<file path="config.mk">
export PLATFORM = asap7
export DESIGN_NAME = imm_ext_stage
export DESIGN_NICKNAME = d
export VERILOG_FILES = /design/src/rtl/ext_pkg.sv /design/src/rtl/imm_ext_core.sv /design/src/rtl/imm_ext_stage.sv
export SDC_FILE = /design/constraint.sdc
export NUM_CORES = 1
export LEC_CHECK = 0
export BUFFER_PORTS_ARGS = -buffer_cell BUFx4_ASAP7_75t_R
export CAP_MARGIN = 5
export CORE_ASPECT_RATIO = 1.2
export CORE_UTILIZATION = 55
export CORNER = TC
export CTS_CLUSTER_DIAMETER = 8
export DETAILED_ROUTE_END_ITERATION = 12
export GPL_TIMING_DRIVEN = 0
export PLACE_DENSITY = 0.78
export SLEW_MARGIN = 20
export SYNTH_ARGS = -nofsm -noshare
export SYNTH_HDL_FRONTEND = slang
export SYNTH_SLANG_ARGS = --single-unit
</file>
<file path="constraint.sdc">
# times in ps, capacitances in fF
create_clock -name clk -period 690 [get_ports clk]
set_input_delay 69 -clock clk [delete_from_list [all_inputs] [get_ports clk]]
set_output_delay 69 -clock clk [all_outputs]
set_load 0.5 [all_outputs]
</file>
<file path="src/rtl/ext_pkg.sv">
// Shared definitions for the immediate extender: extension mode codes and
// the occupancy states of the output skid buffer.
package ext_pkg;

  localparam logic [1:0] EXT_ZERO   = 2'b00;
  localparam logic [1:0] EXT_SIGN   = 2'b01;
  localparam logic [1:0] EXT_UPPER  = 2'b10;
  localparam logic [1:0] EXT_BRANCH = 2'b11;

  typedef enum logic [1:0] {
    EMPTY = 2'd0,
    ONE   = 2'd1,
    TWO   = 2'd2
  } occ_state_t;

endpackage

</file>
<file path="src/rtl/imm_ext_core.sv">
// Combinational immediate extender: zero, sign, upper-placed or
// branch-offset (sign-extended, shifted left by two) forms.
module imm_ext_core
  import ext_pkg::*;
#(
  parameter int IN_W  = 16,
  parameter int OUT_W = 32
) (
  input  logic [IN_W-1:0]  imm,
  input  logic [1:0]       mode,
  output logic [OUT_W-1:0] ext
);

  logic [OUT_W-1:0] sext;

  always_comb begin
    sext = {{(OUT_W-IN_W){imm[IN_W-1]}}, imm};
    ext  = sext;
    case (mode)
      EXT_ZERO:   ext = {{(OUT_W-IN_W){1'b0}}, imm};
      EXT_SIGN:   ext = sext;
      EXT_UPPER:  ext = {imm, {(OUT_W-IN_W){1'b0}}};
      EXT_BRANCH: ext = {sext[OUT_W-3:0], 2'b00};
      default:    ext = sext;
    endcase
  end

endmodule

</file>
<file path="src/rtl/imm_ext_stage.sv">
// Registered immediate extender behind a valid/ready handshake with a
// two-entry skid buffer; in_ready depends on occupancy state only.
module imm_ext_stage
  import ext_pkg::*;
#(
  parameter int IN_W  = 16,
  parameter int OUT_W = 32
) (
  input  logic             clk,
  input  logic             rst_n,
  input  logic             flush,
  input  logic             in_valid,
  output logic             in_ready,
  input  logic [IN_W-1:0]  in_imm,
  input  logic [1:0]       in_mode,
  output logic             out_valid,
  input  logic             out_ready,
  output logic [OUT_W-1:0] out_data
);

  occ_state_t       state, state_next;
  logic [OUT_W-1:0] main_q, main_next;
  logic [OUT_W-1:0] skid_q, skid_next;
  logic [OUT_W-1:0] ext;
  logic             accept, pop;

  // Extension happens before storage, so the skid register holds final data.
  imm_ext_core #(
    .IN_W  (IN_W),
    .OUT_W (OUT_W)
  ) u_core (
    .imm  (in_imm),
    .mode (in_mode),
    .ext  (ext)
  );

  assign in_ready  = (state != TWO);
  assign out_valid = (state != EMPTY);
  assign out_data  = main_q;
  assign accept    = in_valid & in_ready;
  assign pop       = out_valid & out_ready;

  always_ff @(posedge clk or negedge rst_n) begin
    if (!rst_n) begin
      state  <= EMPTY;
      main_q <= '0;
      skid_q <= '0;
    end else begin
      state  <= state_next;
      main_q <= main_next;
      skid_q <= skid_next;
    end
  end

  // Flush wins over any accept or pop in the same cycle.
  always_comb begin
    state_next = state;
    main_next  = main_q;
    skid_next  = skid_q;
    if (flush) begin
      state_next = EMPTY;
    end else begin
      case (state)
        EMPTY: begin
          if (accept) begin
            state_next = ONE;
            main_next  = ext;
          end
        end
        ONE: begin
          if (accept && !pop) begin
            state_next = TWO;
            skid_next  = ext;
          end else if (pop && !accept) begin
            state_next = EMPTY;
          end else if (accept && pop) begin
            main_next = ext;
          end
        end
        TWO: begin
          if (pop) begin
            state_next = ONE;
            main_next  = skid_q;
          end
        end
        default: state_next = EMPTY;
      endcase
    end
  end

endmodule

</file>
==> results of run 1 <==
## path summary, 6_finish.rpt
path / start / endpoint / slack (ps)
min: rst_n / out_data[20] / 24
min reg2reg: out_data[31] / out_data[31] / 57
max reg2reg: state[1] / out_data[25] / 405
max: state[1] / in_ready / 363
max in group asynchronous: rst_n / skid_q[28] / 616
min in group clk: in_imm[1] / skid_q[1] / 31
## stage by stage
step	std cells	cell area, sq um	worst slack (ps)	utilization (%)
5_1_grt	590	64.9	349	69.6
2_1_floorplan	441	55.4	436	-
6_report	590	64.9	363	69.6
3_3_place_gp	575	63.4	410	68.0
3_5_place_dp	575	63.4	407	68.0
4_1_cts	590	64.9	363	69.6
## kinds of logic after synthesis
group | after synthesis | synth area share (%)
other cells | 1 | 0.0832
buf+inv | 68 | 7.79
flops | 66 | 47.6
simple gates | 78 | 13.2
compound gates | 163 | 31.4
## worst max-delay path: stages, from the launching register on
cell and delay, ps:
DFFASRHQNx1 83, INVx1 25, AND2x2 36, INVx2 19, BUFx4 30
## registers in the layout, summed over array words and instances (netlist names)
register,flops
out_data,32
skid_q,32
state,2
## cells in the final DEF (no fill, tap or decap), drive strengths merged
master	Yosys	routed
BUF	26	96
OR3	4	4
AOI21	6	6
AND4	2	2
NOR2	15	15
AND3	2	2
AO21	64	64
DFFASRHQN	66	66
AO22	16	16
TIEHI	1	66
OA21	62	62
AND2	7	7
OAI21	15	15
OR5	1	1
INV	42	43
NAND2	47	47
## area by class of cell
cell class	instances	area [sq um]
multi-input cells	241	23.4
fillers	536	28.4
plain buffers	26	2.25
well taps	78	2.27
repair buffers	56	5.72
flip-flops and latches	66	25.0
inverters	42	1.85
clock inverters	1	0.0875
clock buffers	14	1.36
tie cells	66	2.89
## power groups by stage
stage | clock network [mW] | registers [mW] | logic [mW]
final | 0.0709 | 0.156 | 0.110
after global routing | 0.0754 | 0.157 | 0.115
after CTS | 0.0714 | 0.156 | 0.110
after detailed placement | 0 | 0.159 | 0.109
after global placement | 0 | 0.158 | 0.108
after floorplan | 0 | 0.157 | 0.0772
## layer usage
layer	up-vias	wire length, microns	GRT usage (%)
M2	2028	377	21.7
M7	-	0	0
M1	1451	-	-
M6	0	0	0
M3	245	530	19.2
M4	45	115	3.40
M5	0	33	3.11
==> summary.md, run 1 <==
| Metric | Value |
|---|---|
| Outcome | complete, no violations |
| IR drop worst, VDD | 1.48 mV |
| CTS tree | built |
| Worst relative slew slack | between 40% and 50% |
| Final antenna-violating net count | 0 |
| Final Setup Violations | 0 |
| Area grow syn2layout | 23.3% |
| RSZ-0062 raised after global routing | false |
| Max Freq | a little over 3000 MHz |
| Vias in the first global route | approximately 3,500 |
| Root Buffer | BUFx2 |
| Total negative slack | 0 ps |
| Initial core utilization | 56.4% |
| Mean Syn Cell Area | ~0.14 sq um |
| Switching Share | 30.0% |
| Power share of the sequential group | a little under half |
| Comb power frac | between 30% and 40% |
| HPWL Detailed | about 810 microns |
| Hold Vio Cnt, Final | 0 |
| Largest cells by area after synthesis | DFFASRHQNx1 48%, OA21x2 12%, AO21x1 11% |
| Vias per inst | 6.39 |
| Max-slew violations | 0 |
| # DRC | 0 |
| MaxCap Viol Count | 0 |
| Hold WS | 23.7 ps |
| P_sw | just over 100 uW |
| Die ar. | approximately 140 sq um |
| Most common cell in the netlist | DFFASRHQNx1 |
| Sequential fraction of the synthesis area | a little under half |
| Clock slew seen by the registers of the worst setup and hold paths | about 33 ps |
| DR WL/cell | about 1.8 microns |
| CP startpoint kind | register |
| Power Total | roughly 340 uW |
| Post-synth top cells | 66 x DFFASRHQNx1, 64 x AO21x1, 62 x OA21x2 |
| Cells after Synth | about 380 |
| Clock power share | a little over a fifth |
| Routed via count | 3,769 |
| # clock sinks | 66 |
| Share of cells above drive strength 1 | between 30% and 40% |
| Post-Route WL | between 1000 and 1500 microns |
| Largest net degree at the start of global routing | 67 |
| Diode count | 0 |
| Synth Register Bits | 66 |
| # port buffers | 56 |
| CTS Buf Count | 9 |
| Pwr Density | a little over 5000 nW/um^2 |
| Post-synth top area share | a little under half |
| WP data required | approximately 620 ps |
| RePlAce Congestion | between 0.5 and 0.6 |
| First DRT Iteration DRCs | around 120 |
| Setup Skew | between 5 and 6 ps |
| Ys async rst share | between 90% and 100% |
| H-tree depth | 3 |
| Final min period | roughly 330 ps |
| Gr ovfl total | 0 |
| Io pins | between 50 and 60 |
| Clock tree buffer depth | 2 |
| Initial DRT Pass Iterations | 4 |
| Final period utilization | a little under half |
| Fin nets | between 500 and 600 |
| Rows | 39 |
| Die width | roughly 11 microns |
| Die H | ~13 microns |
| Number of synthesis warnings | 1 |
| Internal | roughly 240 uW |
| Post-Syn Area | ~53 sq um |
| Most used DFF post-synth | DFFASRHQNx1 |
| Post-CTS Resized | 0 |
| Path depth of the worst reg2reg path | 6 |
| Post-CTS setup buffer count | 0 |
| Hold/Removal Path Class | in2async |
| Arr. time, crit path | around 260 ps |
| Core region area | approximately 93 sq um |
| CP endpoint kind | primary output |
| Global-route wire length before repair | between 1500 and 2000 microns |
| Slew @ Worst Pin | 168 ps |
| WS Path Type | reg2out |
| Leakage | between 40 and 50 nW |
| Worst-skew pair later-pin latency | roughly 64 ps |
| Largest area contributor in the netlist | DFFASRHQNx1 |
| Overall Global Routing Usage | a little under 10% |
| # hold bufs at CTS | 0 |
| Max FO, Critical Path | 6 |
| Unique cell type count in the Yosys netlist | 22 |
Note: power is estimated with default switching activity, not from simulation.
==> run 2, diff against run 1 <==
--- a/config.mk
+++ b/config.mk
@@ -5,10 +5,11 @@
 export SDC_FILE = /design/constraint.sdc
 export NUM_CORES = 1
 export LEC_CHECK = 0
+export ABC_AREA = 1
 export BUFFER_PORTS_ARGS = -buffer_cell BUFx4_ASAP7_75t_R
 export CAP_MARGIN = 5
 export CORE_ASPECT_RATIO = 1.2
-export CORE_UTILIZATION = 55
+export CORE_UTILIZATION = 53
 export CORNER = TC
 export CTS_CLUSTER_DIAMETER = 8
 export DETAILED_ROUTE_END_ITERATION = 12
==> constraint.sdc (replaced) <==
# times in ps, capacitances in fF
create_clock -name clk -period 270 [get_ports clk]
set_input_delay 27 -clock clk [delete_from_list [all_inputs] [get_ports clk]]
set_output_delay 27 -clock clk [all_outputs]
set_load 0.5 [all_outputs]
==> run 2 against run 1 <==
Cell count is 5.8% higher; worst hold slack worse by 14 ps; global-route usage shrank 0.42 points.
==> summary.md, run 2 <==
| Metric | Value |
|---|---|
| Outcome | complete, no violations |
| Internal | between 600 and 700 uW |
| Slew @ Worst Pin | approximately 210 ps |
| Most used DFF post-synth | DFFASRHQNx1 |
| Max Freq | roughly 3800 MHz |
| Largest area contributor in the netlist | DFFASRHQNx1 |
| Die ar. | between 150 and 200 sq um |
| CTS tree | built |
| Io pins | 57 |
| Unique cell type count in the Yosys netlist | 26 |
| Fin nets | 560 |
| MaxCap Viol Count | 0 |
| Leakage | 48.6 nW |
| Initial core utilization | a little over half |
| Final period utilization | 97.4% |
| Die width | around 11 microns |
| Most common cell in the netlist | NOR2x1 |
| Area of placed instances | between 60 and 70 sq um |
| Vias per inst | about 6.3 |
| Largest net degree at the start of global routing | 67 |
| Hold Vio Cnt, Final | 0 |
| Post-Syn Area | 57.2 sq um |
| Max-slew violations | 0 |
| RePlAce Congestion | 0.567 |
| Routed via count | approximately 3,900 |
| Cells after Synth | around 400 |
| Root Buffer | BUFx4 |
| Sequential fraction of the synthesis area | 43.8% |
| Most frequent cells in the layout | 68 x NOR2x1, 66 x OAI21x1, 66 x DFFASRHQNx1, 66 x TIEHIx1, 65 x BUFx4 |
| Switching Share | 32.9% |
| Global-route wire length before repair | between 1500 and 2000 microns |
| Diode count | 0 |
| Share of cells above drive strength 1 | 22.5% |
| Arr. time, crit path | roughly 240 ps |
| Ys async rst share | 100% |
| # port buffers | between 50 and 60 |
| Post-synth top cells | 68 x NOR2x1, 66 x DFFASRHQNx1, 66 x OAI21x1 |
| Hold/Removal Path Class | in2async |
| # DRC | 0 |
| WP data required | 243 ps |
| Max FO, Critical Path | 19 |
| Final antenna-violating net count | 0 |
| Number of synthesis warnings | 1 |
| CP startpoint kind | register |
| RSZ-0062 raised after global routing | false |
| Design area | between 70 and 80 sq um |
| # clock sinks | 66 |
| Post-synth top area share | a little over two fifths |
| Area grow syn2layout | 22.9% |
| Clock tree buffer depth | 2 |
| CTS Buf Count | 9 |
| Rows | 41 |
| DR WL/cell | 1.76 microns |
| WS Path Type | reg2out |
| Comb power frac | about 34% |
| Die H | around 13 microns |
| Mean Syn Cell Area | 0.142 sq um |
| Clock slew seen by the registers of the worst setup and hold paths | ~22 ps |
| First DRT Iteration DRCs | between 100 and 150 |
| Overall Global Routing Usage | 9.20% |
| Initial DRT Pass Iterations | 3 |
| HPWL Detailed | 853 microns |
| CP endpoint kind | primary output |
| Hold WS | roughly 9.6 ps |
| Worst-skew pair later-pin latency | between 60 and 70 ps |
| Clock power share | a little under a quarter |
| Largest cells by area after synthesis | DFFASRHQNx1 44%, OAI21x1 13%, NOR2x1 10% |
| Gr ovfl total | 0 |
| Final min period | 263 ps |
| Vias in the first global route | about 3,700 |
| Pwr Density | 13,300 nW/um^2 |
| Core region area | 105 sq um |
| IR drop worst, VDD | between 5 and 6 mV |
| Commonest non-fill, non-tap cell in the layout | NOR2x1 |
| Post-Route WL | between 1000 and 1500 microns |
| Power share of the sequential group | a little over two fifths |
| Worst relative slew slack | a little over a third |
| Fillers | roughly 570 |
| Final Setup Violations | 0 |
| P_sw | 308 uW |
| Setup Skew | ~4.2 ps |
| Synth Register Bits | between 60 and 70 |
| H-tree depth | 3 |
[run 2: cell count changes in the layout (fill, tap and decap cells not counted), sizes merged, moves of 2 or more]
cell and delta:
AND2 -5, NOR2 +55, BUF +6, OA21 -59
NAND3 +4, OR3 -3, AO22 -16, INV +14
AND4 -2, AOI21 +25, NAND2 -37, AO21 -15
OAI22 +14, OAI21 +51
[run 2: cells by family (layout without fill, tap and decap cells)]
group	count (synthesis)	in the layout	share of synthesized area, %
AO/OA/AOI/OAI	163	163	31.5
AND/OR/NAND/NOR	88	88	14.6
buffers and inverters	84	159	10.0
flip-flops	66	66	43.8
other	1	66	0.0765
[run 2: repair_timing]
item,4_1_cts,5_1_grt
endpoints found under the setup margin,28,1
gates resized for setup,0,1
setup buffers,1,0
hold endpoints to repair,37,10
hold buffers,2,1
[run 2: power groups by stage]
stage / clock, mW / sequential [mW] / combinational, mW
6_report: 0.217 / 0.400 / 0.321
5_1_grt: 0.230 / 0.405 / 0.338
4_1_cts: 0.219 / 0.401 / 0.322
3_5_place_dp: 0 / 0.408 / 0.320
3_3_place_gp: 0 / 0.406 / 0.316
2_1_floorplan: 0 / 0.403 / 0.230
[run 2: worst paths after layout]
path,from,to,slack (ps),cells after the start
min in group clk,flush,state[1],11,4
max in group asynchronous,rst_n,skid_q[20],191,3
max,state[0],in_ready,7,4
max reg2reg,state[1],skid_q[11],15,6
min reg2reg,out_data[26],out_data[26],64,3
min,rst_n,out_data[12],10,3
[run 2: final cells by class]
class / instances / area (sq um) / area share, %
plain buffers: 27 / 3.21 / 4.56
clock buffers: 15 / 1.76 / 2.51
clock inverters: 1 / 0.0729 / 0.104
inverters: 56 / 2.57 / 3.65
multi-input cells: 251 / 26.4 / 37.5
flip-flops and latches: 66 / 25.0 / 35.6
well taps: 82 / 2.39 / 3.40
tie cells: 66 / 2.89 / 4.11
repair buffers: 60 / 6.02 / 8.56
[run 2: stage by stage]
stage / utilization [%] / setup TNS, ps / worst slack, ps / cells / power (mW)
floorplan: - / 0 / 19.4 / 467 / 0.633
global placement: 65.1 / -48.1 / -3.24 / 605 / 0.722
detailed placement: 65.1 / -87.2 / -5.50 / 605 / 0.728
CTS: 67.0 / 0 / 5.75 / 623 / 0.942
global route: 67.2 / 0 / 4.10 / 624 / 0.972
finish: 67.2 / 0 / 6.99 / 624 / 0.938
[run 2: layer usage]
layer	vias to the layer above	track usage (%)	wire, microns
M7	-	0	0
M6	0	0	0
M5	2	3.12	28
M4	30	2.86	111
M3	213	17.9	544
M2	2166	21.5	416
M1	1510	-	-
[run 2: critical path, stage by stage (launching register included)]
cell,delay (ps)
DFFASRHQNx1,62
BUFx6f,27
NAND2x2,19
BUFx12f,24
BUFx4,31
